**config.mk**
```make
export PLATFORM = asap7
export DESIGN_NAME = mips_multicycle_ctrl
export DESIGN_NICKNAME = d
export VERILOG_FILES = /design/src/rtl/mips_multicycle_ctrl.sv
export SDC_FILE = /design/constraint.sdc
export NUM_CORES = 1
export LEC_CHECK = 0
export ABC_AREA = 0
export BUFFER_PORTS_ARGS = -buffer_cell BUFx2_ASAP7_75t_R
export CORE_UTILIZATION = 51
export CORNER = BC
export CTS_CLUSTER_DIAMETER = 50
export DETAILED_ROUTE_END_ITERATION = 12
export GPL_TIMING_DRIVEN = 0
export PLACE_DENSITY = 0.78
export RECOVER_POWER = 25
export SYNTH_ARGS = -nofsm -noshare
export SYNTH_HDL_FRONTEND = slang
export SYNTH_SLANG_ARGS = --single-unit
```
**constraint.sdc**
```tcl
# times in ps, capacitances in fF
create_clock -name clk -period 210 [get_ports clk]
set_input_delay 10.5 -clock clk [delete_from_list [all_inputs] [get_ports clk]]
set_output_delay 10.5 -clock clk [all_outputs]
set_load 0.5 [all_outputs]
```
**src/rtl/mips_multicycle_ctrl.sv**
```systemverilog
// Multicycle MIPS main controller: sequences fetch/decode/execute per instruction,
// stalls on the memory ready handshake and traps on illegal opcodes or memory timeouts.
module mips_multicycle_ctrl #(
    parameter int unsigned OPCODE_W    = 6,
    parameter bit          BNE_EN      = 1'b1,
    parameter int unsigned MEM_TIMEOUT = 16,
    parameter int unsigned CNT_W       = 32
) (
    input  logic                clk,
    input  logic                rst,
    input  logic [OPCODE_W-1:0] opcode,
    input  logic                mem_ready,
    output logic                mem_req,
    output logic                mem_we,
    output logic                iord,
    output logic                ir_write,
    output logic                pc_write,
    output logic                pc_wr_cond,
    output logic                branch_ne,
    output logic [1:0]          pc_src,
    output logic                alu_src_a,
    output logic [1:0]          alu_src_b,
    output logic [1:0]          alu_op,
    output logic                reg_write,
    output logic                reg_dst,
    output logic                mem_to_reg,
    output logic                fault,
    output logic [1:0]          fault_code,
    output logic [CNT_W-1:0]    instr_count
);

    localparam int unsigned WAIT_W = (MEM_TIMEOUT > 1) ? $clog2(MEM_TIMEOUT) : 1;
    localparam logic [WAIT_W-1:0] TIMEOUT_LAST = WAIT_W'(MEM_TIMEOUT - 1);

    localparam logic [OPCODE_W-1:0] OP_R    = OPCODE_W'('h00);
    localparam logic [OPCODE_W-1:0] OP_J    = OPCODE_W'('h02);
    localparam logic [OPCODE_W-1:0] OP_BEQ  = OPCODE_W'('h04);
    localparam logic [OPCODE_W-1:0] OP_BNE  = OPCODE_W'('h05);
    localparam logic [OPCODE_W-1:0] OP_ADDI = OPCODE_W'('h08);
    localparam logic [OPCODE_W-1:0] OP_LW   = OPCODE_W'('h23);
    localparam logic [OPCODE_W-1:0] OP_SW   = OPCODE_W'('h2B);

    typedef enum logic [3:0] {
        S_RST, S_FETCH, S_DECODE, S_MEM_ADDR, S_MEM_RD, S_MEM_WB, S_MEM_WR,
        S_EXEC_R, S_R_WB, S_EXEC_I, S_I_WB, S_BRANCH, S_JUMP, S_TRAP
    } state_t;

    typedef struct packed {
        logic       mem_req;
        logic       mem_we;
        logic       iord;
        logic       pc_write;
        logic       pc_wr_cond;
        logic       branch_ne;
        logic [1:0] pc_src;
        logic       alu_src_a;
        logic [1:0] alu_src_b;
        logic [1:0] alu_op;
        logic       reg_write;
        logic       reg_dst;
        logic       mem_to_reg;
    } ctrl_t;

    state_t            r_state;
    ctrl_t             r_ctrl;
    logic [WAIT_W-1:0] r_wait;
    logic              r_fault;
    logic [1:0]        r_fault_code;
    logic [CNT_W-1:0]  r_count;

    state_t w_next;
    logic   w_wait;
    logic   w_timeout;
    logic   w_illegal;
    logic   w_retire;
    logic   w_fetch_ack;

    // Moore control word for a state; registered from the next state so it aligns with r_state.
    function automatic ctrl_t decode_ctrl(input state_t s, input logic is_bne);
        ctrl_t c;
        c = '0;
        case (s)
            S_FETCH:    begin c.mem_req = 1'b1; c.alu_src_b = 2'b01; end
            S_DECODE:   c.alu_src_b = 2'b11;
            S_MEM_ADDR: begin c.alu_src_a = 1'b1; c.alu_src_b = 2'b10; end
            S_MEM_RD:   begin c.mem_req = 1'b1; c.iord = 1'b1; end
            S_MEM_WB:   begin c.reg_write = 1'b1; c.mem_to_reg = 1'b1; end
            S_MEM_WR:   begin c.mem_req = 1'b1; c.mem_we = 1'b1; c.iord = 1'b1; end
            S_EXEC_R:   begin c.alu_src_a = 1'b1; c.alu_op = 2'b10; end
            S_R_WB:     begin c.reg_write = 1'b1; c.reg_dst = 1'b1; end
            S_EXEC_I:   begin c.alu_src_a = 1'b1; c.alu_src_b = 2'b10; end
            S_I_WB:     c.reg_write = 1'b1;
            S_BRANCH: begin
                c.alu_src_a  = 1'b1;
                c.alu_op     = 2'b01;
                c.pc_wr_cond = 1'b1;
                c.pc_src     = 2'b01;
                c.branch_ne  = is_bne;
            end
            S_JUMP:     begin c.pc_write = 1'b1; c.pc_src = 2'b10; end
            default:    ;
        endcase
        return c;
    endfunction

    always_comb begin
        w_next    = r_state;
        w_wait    = 1'b0;
        w_timeout = 1'b0;
        w_illegal = 1'b0;
        w_retire  = 1'b0;
        case (r_state)
            S_RST:   w_next = S_FETCH;
            S_FETCH: if (mem_ready) w_next = S_DECODE; else w_wait = 1'b1;
            S_DECODE: begin
                case (opcode)
                    OP_R:           w_next = S_EXEC_R;
                    OP_LW, OP_SW:   w_next = S_MEM_ADDR;
                    OP_BEQ:         w_next = S_BRANCH;
                    OP_ADDI:        w_next = S_EXEC_I;
                    OP_J:           w_next = S_JUMP;
                    OP_BNE: begin
                        if (BNE_EN) w_next = S_BRANCH;
                        else begin w_next = S_TRAP; w_illegal = 1'b1; end
                    end
                    default: begin w_next = S_TRAP; w_illegal = 1'b1; end
                endcase
            end
            S_MEM_ADDR: w_next = (opcode == OP_SW) ? S_MEM_WR : S_MEM_RD;
            S_MEM_RD:   if (mem_ready) w_next = S_MEM_WB; else w_wait = 1'b1;
            S_MEM_WR: begin
                if (mem_ready) begin w_next = S_FETCH; w_retire = 1'b1; end
                else w_wait = 1'b1;
            end
            S_EXEC_R: w_next = S_R_WB;
            S_EXEC_I: w_next = S_I_WB;
            S_MEM_WB, S_R_WB, S_I_WB, S_BRANCH, S_JUMP: begin
                w_next   = S_FETCH;
                w_retire = 1'b1;
            end
            S_TRAP:  w_next = S_TRAP;
            default: w_next = S_RST;
        endcase
        // A ready on the final allowed cycle is not a wait, so it completes instead of trapping.
        if (w_wait && (MEM_TIMEOUT != 0) && (r_wait == TIMEOUT_LAST)) begin
            w_next    = S_TRAP;
            w_timeout = 1'b1;
        end
    end

    always_ff @(posedge clk or posedge rst) begin
        if (rst) begin
            r_state      <= S_RST;
            r_ctrl       <= '0;
            r_wait       <= '0;
            r_fault      <= 1'b0;
            r_fault_code <= 2'b00;
            r_count      <= '0;
        end else begin
            r_state <= w_next;
            r_ctrl  <= decode_ctrl(w_next, opcode == OP_BNE);
            r_wait  <= w_wait ? r_wait + WAIT_W'(1) : '0;
            if (w_illegal) begin
                r_fault      <= 1'b1;
                r_fault_code <= 2'b01;
            end
            if (w_timeout) begin
                r_fault      <= 1'b1;
                r_fault_code <= 2'b10;
            end
            if (w_retire) r_count <= r_count + CNT_W'(1);
        end
    end

    // IR load and PC increment complete in the same cycle memory returns the instruction.
    assign w_fetch_ack = (r_state == S_FETCH) && mem_ready;
    assign ir_write    = w_fetch_ack;
    assign pc_write    = r_ctrl.pc_write | w_fetch_ack;

    assign mem_req     = r_ctrl.mem_req;
    assign mem_we      = r_ctrl.mem_we;
    assign iord        = r_ctrl.iord;
    assign pc_wr_cond  = r_ctrl.pc_wr_cond;
    assign branch_ne   = r_ctrl.branch_ne;
    assign pc_src      = r_ctrl.pc_src;
    assign alu_src_a   = r_ctrl.alu_src_a;
    assign alu_src_b   = r_ctrl.alu_src_b;
    assign alu_op      = r_ctrl.alu_op;
    assign reg_write   = r_ctrl.reg_write;
    assign reg_dst     = r_ctrl.reg_dst;
    assign mem_to_reg  = r_ctrl.mem_to_reg;
    assign fault       = r_fault;
    assign fault_code  = r_fault_code;
    assign instr_count = r_count;

endmodule

```
==> results of run 1 <==
[cell type report]
type                            count  area, um^2
Sequential cell                    56       21.23
Timing Repair Buffer              123       9.958
Clock buffer                        6      0.5978
Buffer                             12       1.648
Multi-Input combinational cell    172       19.80
Tap cell                           68       1.983
Tie cell                           56       2.449
Inverter                           66       2.989
Clock inverter                      2      0.2041
Fill cell                         430       24.41
[synthesized netlist by cell type]
cell | n | area [um^2]
AND2x2 | 12 | 1.050
AND3x1 | 12 | 1.050
AND4x1 | 6 | 0.6124
AND5x1 | 4 | 0.4666
AO211x2 | 1 | 0.2333
AO21x1 | 6 | 0.5249
AO221x1 | 1 | 0.1458
AO31x2 | 1 | 0.2333
AO32x1 | 2 | 0.2333
AOI211x1 | 1 | 0.1750
AOI21x1 | 7 | 0.8165
AOI22x1 | 4 | 0.5832
BUFx2 | 11 | 0.8019
BUFx3 | 3 | 0.2624
DFFASRHQNx1 | 56 | 21.23
INVx1 | 65 | 2.843
INVx2 | 1 | 0.05832
NAND2x1 | 9 | 0.7873
NOR2x1 | 11 | 0.9623
NOR3x1 | 3 | 0.4811
OA211x2 | 2 | 0.2333
OA21x2 | 7 | 0.7144
OAI21x1 | 8 | 0.9331
OR2x2 | 5 | 0.4374
OR3x1 | 22 | 1.925
OR4x1 | 18 | 1.837
OR5x1 | 4 | 0.4666
TIEHIx1 | 1 | 0.04374
XNOR2x1 | 2 | 0.3499
XNOR2x2 | 23 | 3.689
XOR2x2 | 1 | 0.1604
[timing repair]
item	in CTS	in global routing
cloned	3	0
resized for setup	24	15
pin swaps	13	29
setup endpoints to repair	38	36
hold endpoints to repair	23	1
hold buffers	13	1
setup buffers	23	22
[placed cells by master (no fill, tap or decap)]
| cell | n |
|---|---|
| BUFx2 | 83 |
| INVx1 | 62 |
| DFFASRHQNx1 | 56 |
| TIEHIx1 | 56 |
| BUFx3 | 43 |
| XNOR2x2 | 23 |
| OR3x1 | 22 |
| OR4x1 | 18 |
| BUFx6f | 13 |
| AND2x2 | 12 |
| AND3x1 | 10 |
| OAI21x1 | 8 |
| NOR2x1 | 8 |
| NAND2x1 | 7 |
| AOI21x1 | 7 |
| OA21x2 | 7 |
| AO21x1 | 6 |
| AND4x1 | 6 |
| OR2x2 | 5 |
| OR5x1 | 4 |
| AOI22x1 | 4 |
| INVx2 | 3 |
| NOR2x2 | 3 |
| NOR3x1 | 3 |
| AND5x1 | 3 |
| INVx5 | 3 |
| NAND2x2 | 2 |
| XNOR2x1 | 2 |
| AND3x4 | 2 |
| OA211x2 | 2 |
| AO32x1 | 2 |
| BUFx12f | 1 |
| AND5x2 | 1 |
| AO221x1 | 1 |
| AO31x2 | 1 |
| AOI211x1 | 1 |
| XOR2x2 | 1 |
| AO211x2 | 1 |
| BUFx12 | 1 |
[power by group through the flow]
stage	combinational, mW	sequential, mW	clock (mW)
detailed placement	0.617	0.472	0
global placement	0.607	0.472	0
floorplan	0.502	0.464	0
CTS	0.710	0.459	0.214
global route	0.848	0.465	0.225
finish	0.818	0.460	0.213
[cells by family (layout without fill, tap and decap cells)]
| family | count (synthesis) | count (layout) |
|---|---|---|
| buffers and inverters | 80 | 209 |
| XOR/XNOR | 26 | 26 |
| other | 1 | 56 |
| flip-flops | 56 | 56 |
| AO/OA/AOI/OAI | 40 | 40 |
| AND/OR/NAND/NOR | 106 | 106 |
[worst max-delay path, stage by stage, from the launching register on]
cell,delay (ps)
DFFASRHQNx1,50
OR5x1,40
OR3x1,25
OR3x1,29
OR4x1,31
OR3x1,25
XNOR2x1,10
[per-stage QoR]
step,util,cell area [um^2]
2_1_floorplan,-,46.85
3_3_place_gp,0.6240,53.20
3_5_place_dp,0.6279,53.54
4_1_cts,0.6881,58.67
5_1_grt,0.7137,60.86
6_report,0.7137,60.86
[worst max path at each step]
stage | start | to | cells past startpoint
floorplan | instr_count[8] | instr_count[21] | 7
global placement | instr_count[8] | instr_count[23] | 7
detailed placement | instr_count[8] | instr_count[20] | 7
CTS | instr_count[15] | instr_count[31] | 6
global route | instr_count[20] | instr_count[30] | 6
finish | instr_count[16] | instr_count[31] | 6
[metal layers]
metal | vias up | track usage | wire length (um)
M7 | - | 0 | 0
M6 | 0 | 0 | 0
M5 | 0 | 0.02132 | 30
M4 | 39 | 0.02763 | 97
M3 | 235 | 0.2008 | 503
M2 | 1879 | 0.1800 | 303
M1 | 1316 | - | -
==> flow_metrics.tcl, run 1 <==
set metrics [dict create \
    clockBufferDepth 2 \
    syn_avg_cell_area_um2 0.1435 \
    dpl_worst_slack_ps -24.38 \
    synth-simple-area-share 0.2272 \
    ff2ff_path_depth 6 \
    critPathLaunchType "flop" \
    ys_seq_area_frac 0.4788 \
    cts_tree "built" \
    largest_reg_flops 32 \
    reg2reg_to "instr_count[31]" \
    whs_endpoint "branch_ne" \
    synth_comb_area_leader "simple AND/OR/NAND/NOR gates" \
    grt_max_degree 42 \
    hpwl_um 629.5 \
    synth_cell_types 31 \
    p_per_area_nw_per_um2 24490 \
    yosysWarnings 1 \
    dp_cells 493 \
    grt_setup_unrepaired "true" \
    ios 61 \
    firstDrtPassIters 3 \
    insertion_delay_ps 44 \
    wl_per_cell_um 1.663 \
    worstPathArrival_ps 256 \
    dr.first_iter.drc_count 110 \
    grt_pass1_vias 3248 \
    switchingPower_mw 0.5808 \
    worstPathRequired_ps 242 \
    diodes 0 \
    drive_gt1_frac 0.4199 \
    core-area_um2 85.26 \
    finalCriticalPeriod_ps 223.8 \
    place_congestion 0.5482 \
    whs_path_depth 4 \
    path_clk_slew_ps 39 \
    hold_violations 0 \
    die_h_um 11.32 \
    slew_headroom 0.5608 \
    p_seq_frac 0.309 \
    die_area_um2 128.2 \
    violations "setup timing" \
    numClockSinks 56 \
    final_antenna_net_count 0 \
    num_rows 34 \
    viasPerCell 6.184 \
    grt_first_pass_wirelength_um 1478 \
    setup_tns_ps -157.7 \
    leakagePower_nw 36.87 \
    dieWidth_um 11.32 \
    maxSlewViolCount 0 \
    cts-root-buf "BUFx2" \
    ys_seq_elements 56 \
    critPathMaxFanout 3 \
    synthAdderAreaFrac 0 \
    fin_crit_sh 1.066 \
    worstSetupEndpointType "flop" \
    grtUsageTotal 0.08877 \
    combPwrFrac 0.549 \
    fin_cells 561 \
    initial_core_util 0.5200 \
    synth_cells 309 \
    remaining_drc_errors 0 \
    internal-power_mw 0.9097 \
    rrSetupSlack_ps -14 \
    timing.hold.ws_ps 2.696 \
    routed_wl_um 933 \
    rr_startpoint "instr_count[16]" \
    status "finished with violations" \
    max_freq_ghz 4.467 \
    hp-class "input pin to flop" \
    io_buffers 60 \
    setup_viol 25 \
    grt_overflow 0 \
    synth_area_um2 44.34 \
    vias 3469 \
    p_clk_frac 0.143 \
    irDropWorstVdd_uv 7877 \
    fin_nets 501 \
    fin_ws_ps -13.84 \
    synth_compound_area_frac 0.1088 \
    cts-buffers-inserted 5 \
    synth_xor_area_frac 0.09471 \
    worst_pin_slew_ps 140.6 \
    sw_frac_of_total 0.3897 \
    areaGrowthSynthToFinish_pct 37.26 \
    finalPower_mw 1.491 \
    critical_path_class "flop to flop" \
    cap_violations 0 \
    finClkSkew_ps 5.288 \
    hold_start "opcode[3]" \
    cts.htree.levels 2 \
]
Note: power is estimated with default switching activity, not from simulation.
==> run 2: changes to the inputs <==
--- a/config.mk
+++ b/config.mk
@@ -12,7 +12,7 @@
 export CTS_CLUSTER_DIAMETER = 50
 export DETAILED_ROUTE_END_ITERATION = 12
 export GPL_TIMING_DRIVEN = 0
-export PLACE_DENSITY = 0.78
+export PLACE_DENSITY_LB_ADDON = 0.15
 export RECOVER_POWER = 25
 export SYNTH_ARGS = -nofsm -noshare
 export SYNTH_HDL_FRONTEND = slang
==> run 2 against run 1 <==
The flow still finishes with violations (setup timing). Cell count fell by 2.0%. Die area unchanged. Hold slack improved by 1.5 ps. Largest power group unchanged. Non-clock buffer count is 11 lower. Core utilization down 1.5 points. Clock-buffer cell count is 1 higher. Wire length shrank 4.5%. Via count shrank 2.3%. Highest routed layer unchanged. Clock skew is essentially flat. Critical path depth is 3 higher. Final area fell by 2.1%. Global-route usage is 0.31 points lower.
==> flow_metrics.tcl, run 2 (synthesis gave the netlist of run 1 again) <==
set metrics [dict create \
    status "finished with violations" \
    violations "setup timing" \
    viasPerCell 6.162 \
    hpwl_um 624.7 \
    fillCellCount 438 \
    ios 61 \
    cts-root-buf "BUFx2" \
    dr.first_iter.drc_count 103 \
    firstDrtPassIters 3 \
    fin_crit_sh 1.068 \
    die_area_um2 128.2 \
    fin_ws_ps -14.28 \
    critPathMaxFanout 7 \
    cp_slowest_stage_delay_ps 60 \
    insertion_delay_ps 44 \
    cp-endpoint "instr_count[6]" \
    grt_pass1_vias 3275 \
    setup_viol 35 \
    largest_reg_flops 32 \
    timing.hold.ws_ps 4.206 \
    remaining_drc_errors 0 \
    maxSlewViolCount 0 \
    slew_headroom 0.5080 \
    final_area_um2 59.60 \
    fin_nets 490 \
    grt_overflow 0 \
    leakagePower_nw 36.02 \
    worstPathArrival_ps 256 \
    cts_tree "built" \
    dp_cells 493 \
    drive_gt1_frac 0.4004 \
    cts-buffers-inserted 5 \
    areaGrowthSynthToFinish_pct 34.43 \
    fin_cells 550 \
    rrSetupSlack_ps -14 \
    grt_setup_unrepaired "true" \
    grt_max_degree 33 \
    numClockSinks 56 \
    wl_per_cell_um 1.620 \
    io_buffers 60 \
    setup_tns_ps -270.8 \
    core-area_um2 85.26 \
    crit_path_top_delay_cell "DFFASRHQNx1" \
    worstSetupEndpointType "flop" \
    worst_pin_slew_ps 157.4 \
    diodes 0 \
    cap_violations 0 \
    path_clk_slew_ps 36 \
    clockBufferDepth 2 \
    worstPathRequired_ps 242 \
    placed_cell_area_um2 53.54 \
    grtUsageTotal 0.08567 \
    finalCriticalPeriod_ps 224.3 \
    irDropWorstVdd_uv 7023 \
    grt_first_pass_wirelength_um 1440 \
    die_h_um 11.32 \
    vias 3389 \
    dieWidth_um 11.32 \
    num_rows 34 \
    reg2reg_to "instr_count[6]" \
    rr_startpoint "r_state[1]" \
    crit_chain "INVx2 > BUFx6f > NAND2x2 > AOI21x1 > OAI21x1 > BUFx6f > BUFx6f > OR3x1 > XNOR2x2" \
    final_cell_mix "81 x BUFx2, 63 x INVx1, 56 x DFFASRHQNx1, 56 x TIEHIx1, 34 x BUFx3" \
    ff2ff_path_depth 9 \
    routed_wl_um 891 \
    path_common_cell "BUFx6f" \
    hp-class "input pin to flop" \
    finalPower_mw 1.424 \
    final_common_cell "BUFx2" \
    critPathLaunchType "flop" \
    max_freq_ghz 4.459 \
    initial_core_util 0.5200 \
    final_antenna_net_count 0 \
    crit_path_start "r_state[1]" \
    cts.htree.levels 2 \
    critical_path_class "flop to flop" \
    place_congestion 0.5380 \
    finClkSkew_ps 5.281 \
    p_per_area_nw_per_um2 23900 \
    hold_violations 0 \
]
[run 2: cell count changes in the layout (fill, tap and decap cells not counted), moves of 2 or more]
cell	delta
BUFx6f	+2
BUFx2	-2
BUFx3	-9
INVx2	-2
[run 2: repair_timing]
action,4_1_cts,5_1_grt
pin swaps,21,19
endpoints found under the hold margin,26,0
setup endpoints to repair,37,39
gates resized for setup,19,16
hold buffers,9,0
setup buffers,32,8
cloned,1,1
[run 2: per-layer routing]
metal | GRT usage | vias up | routed length (um)
M1 | - | 1293 | -
M2 | 0.1745 | 1852 | 286
M3 | 0.1909 | 204 | 488
M4 | 0.02763 | 40 | 81
M5 | 0.02298 | 0 | 35
M6 | 0 | 0 | 0
M7 | 0 | - | 0
[run 2: worst min-delay path by stage]
stage | start | cells past startpoint | endpoint | slack [ps]
CTS | opcode[0] | 4 | branch_ne | 2
global placement | opcode[0] | 2 | branch_ne | 28
floorplan | opcode[0] | 1 | branch_ne | 13
finish | opcode[5] | 4 | branch_ne | 4
detailed placement | opcode[0] | 2 | branch_ne | 28
global route | opcode[5] | 4 | branch_ne | 2
[run 2: cell type report]
class,count,area [um^2],area share
sequential,56,21.23,0.3562
multi-input combinational,172,19.52,0.3275
timing repair buffer,112,9.419,0.1580
inverter,66,2.989,0.05015
tie,56,2.449,0.04110
tap,68,1.983,0.03327
buffer,12,1.400,0.02348
clock buffer,7,0.5103,0.008562
clock inverter,1,0.1021,0.001712
[run 2: power breakdown]
group	internal (mW)	switching, mW	leakage (nW)
clock network	0.0494	0.128	0.386
logic	0.420	0.367	29.6
registers	0.399	0.0610	6.08
total	0.868	0.556	36.0
[run 2: worst max-delay path: cells and delay by family, from the launching register on]
family | cells | cell delay [ps]
xor+xnor | 1 | 22
flops | 1 | 60
buf+inv | 4 | 68
simple gates | 2 | 29
compound gates | 2 | 30
[run 2: metrics by stage]
step / worst slack (ps) / utilization
after global placement: -25.40 / 0.6240
after floorplan: -12.40 / -
after CTS: -15.85 / 0.6883
after global routing: -20.43 / 0.6990
after detailed placement: -25.87 / 0.6279
final: -14.28 / 0.6990
==> run 3: changes to the inputs <==
--- a/config.mk
+++ b/config.mk
@@ -5,13 +5,13 @@
 export SDC_FILE = /design/constraint.sdc
 export NUM_CORES = 1
 export LEC_CHECK = 0
-export ABC_AREA = 0
 export BUFFER_PORTS_ARGS = -buffer_cell BUFx2_ASAP7_75t_R
-export CORE_UTILIZATION = 51
+export CORE_UTILIZATION = 46
 export CORNER = BC
 export CTS_CLUSTER_DIAMETER = 50
 export DETAILED_ROUTE_END_ITERATION = 12
 export GPL_TIMING_DRIVEN = 0
+export MAX_ROUTING_LAYER = M5
 export PLACE_DENSITY_LB_ADDON = 0.15
 export RECOVER_POWER = 25
 export SYNTH_ARGS = -nofsm -noshare
==> run 3 against run 2 <==
The flow still finishes with violations (setup timing). Non-clock buffer count rose by 7. Clock skew increased by 0.39 ps. Final area rose by 1.8%. First-iteration DRC count rose by 25%. Critical endpoint is now instr_count[31]. Largest cell class unchanged. Largest power group unchanged.
==> flow_metrics.tcl, run 3 (synthesis gave the netlist of run 1 again) <==
set metrics [dict create \
    status "finished with violations" \
    violations "setup timing" \
    grt_setup_unrepaired "true" \
    dpl_worst_slack_ps -26.40 \
    remaining_drc_errors 0 \
    fin_ws_ps -13.32 \
    drive_gt1_frac 0.4151 \
    crit_path_start "instr_count[20]" \
    fillCellCount 533 \
    hpwl_um 621.7 \
    setup_viol 22 \
    whs_path_depth 4 \
    critPathLaunchType "flop" \
    initial_core_util 0.4667 \
    rrSetupSlack_ps -13 \
    cts.htree.levels 2 \
    switchingPower_mw 0.5697 \
    cts-root-buf "BUFx2" \
    critical_path_class "flop to flop" \
    finalCriticalPeriod_ps 223.3 \
    areaGrowthSynthToFinish_pct 36.86 \
    irDropWorstVdd_uv 8161 \
    sw_frac_of_total 0.3828 \
    grtUsageTotal 0.1047 \
    path_clk_slew_ps 37 \
    routed_wl_um 902 \
    vias 3389 \
    die_area_um2 139.6 \
    grt_max_degree 44 \
    hp-class "input pin to flop" \
    viasPerCell 6.041 \
    routed-wl-m4_um 64 \
    cap_violations 0 \
    reg2reg_to "instr_count[31]" \
    wl_per_cell_um 1.608 \
    place_congestion 0.5327 \
    firstDrtPassIters 2 \
    finClkSkew_ps 5.666 \
    hold_violations 0 \
    num_rows 36 \
    worstSetupEndpointType "flop" \
    worstSetupPathDepth 6 \
    worst_pin_slew_ps 147.9 \
    crit_buf_inv 0 \
    cp-endpoint "instr_count[31]" \
    p_per_area_nw_per_um2 24520 \
    setup_tns_ps -127.6 \
    ios 61 \
    rr_startpoint "instr_count[20]" \
    cts_tree "built" \
    insertion_delay_ps 44 \
    fin_cells 561 \
    dieWidth_um 11.82 \
    cts-buffers-inserted 5 \
    final_cell_mix "82 x BUFx2, 62 x INVx1, 56 x DFFASRHQNx1, 56 x TIEHIx1, 36 x BUFx3" \
    crit_chain "OR2x2 > OR4x1 > OR5x1 > OR4x1 > OR3x1 > XNOR2x1" \
    crit_path_top_delay_cell "DFFASRHQNx1" \
    grt_pass1_vias 3146 \
    critPathMaxFanout 5 \
    maxSlewViolCount 0 \
    combPwrFrac 0.564 \
    dr.first_iter.drc_count 129 \
    diodes 0 \
    final_common_cell "BUFx2" \
    drt-m2-wl_um 325 \
    p_seq_frac 0.309 \
    cp_slowest_stage_delay_ps 48 \
    core-area_um2 95.00 \
    path_common_cell "OR4x1" \
    critPathTopFamily "simple AND/OR/NAND/NOR gates" \
    max_freq_ghz 4.478 \
    fin_crit_sh 1.063 \
    slew_headroom 0.5379 \
    fin_nets 497 \
    worstPathRequired_ps 239 \
    dp_cells 497 \
    finalPower_mw 1.488 \
    p_clk_frac 0.127 \
    numClockSinks 56 \
    largest_reg_flops 32 \
    internal-power_mw 0.9184 \
    wl_m3_um 477 \
    clockBufferDepth 2 \
    ff2ff_path_depth 6 \
    grt_overflow 0 \
    worstPathArrival_ps 253 \
    io_buffers 60 \
    fin_util 0.6387 \
    die_h_um 11.82 \
    leakagePower_nw 36.47 \
    grt_first_pass_wirelength_um 1460 \
    final_antenna_net_count 0 \
]
[run 3: cell count changes in the layout (fill, tap and decap cells not counted), sizes merged]
| cell | before | now |
|---|---|---|
| BUF | 131 | 138 |
[run 3: cell type report]
class	count	area, um^2	area share
well taps	72	2.100	0.03460
plain buffers	12	1.531	0.02523
flip-flops and latches	56	21.23	0.3498
clock inverters	1	0.08748	0.001442
multi-input cells	172	19.67	0.3241
inverters	66	3.018	0.04974
tie cells	56	2.449	0.04037
clock buffers	7	0.6124	0.01009
repair buffers	119	9.987	0.1646
[run 3: metal layers]
| layer | vias up | track usage | share of wire |
|---|---|---|---|
| M1 | 1307 | - | - |
| M2 | 1865 | 0.1743 | 0.36 |
| M3 | 178 | 0.1730 | 0.53 |
| M4 | 39 | 0.02035 | 0.071 |
| M5 | 0 | 0.02319 | 0.039 |
| M6 | 0 | - | 0 |
| M7 | - | - | 0 |
[run 3: repair_timing]
item,in CTS,in global routing
endpoints found under the setup margin,38,37
pin swaps,19,28
setup buffers,31,13
hold buffers,10,2
hold endpoints to repair,18,3
resized for setup,30,16
gates cloned,3,1
[run 3: power groups by stage]
stage | Clock, mW | Combinational (mW) | Sequential, mW
6_report | 0.189 | 0.839 | 0.460
5_1_grt | 0.201 | 0.873 | 0.466
4_1_cts | 0.192 | 0.769 | 0.460
3_5_place_dp | 0 | 0.622 | 0.472
3_3_place_gp | 0 | 0.613 | 0.472
2_1_floorplan | 0 | 0.502 | 0.464
[run 3: worst reg2reg max path, stage by stage (launching register included)]
cell         delay, ps
DFFASRHQNx1         48
OR2x2               23
OR4x1               36
OR5x1               36
OR4x1               32
OR3x1               25
XNOR2x1              9
[run 3: worst min path at each step]
stage,start,end,slack [ps]
final,opcode[1],branch_ne,2
after global routing,opcode[1],branch_ne,0.7
after CTS,rst,instr_count[16],1
after detailed placement,rst,instr_count[1],20
after global placement,opcode[0],branch_ne,28
after floorplan,opcode[0],branch_ne,13
[run 3: per-stage QoR]
stage | hold slack, ps | instance area [um^2]
floorplan | 12.59 | 46.85
global placement | 28.39 | 53.32
detailed placement | 20.13 | 53.65
CTS | 0.9518 | 59.44
global route | 0.6821 | 60.68
finish | 2.236 | 60.68
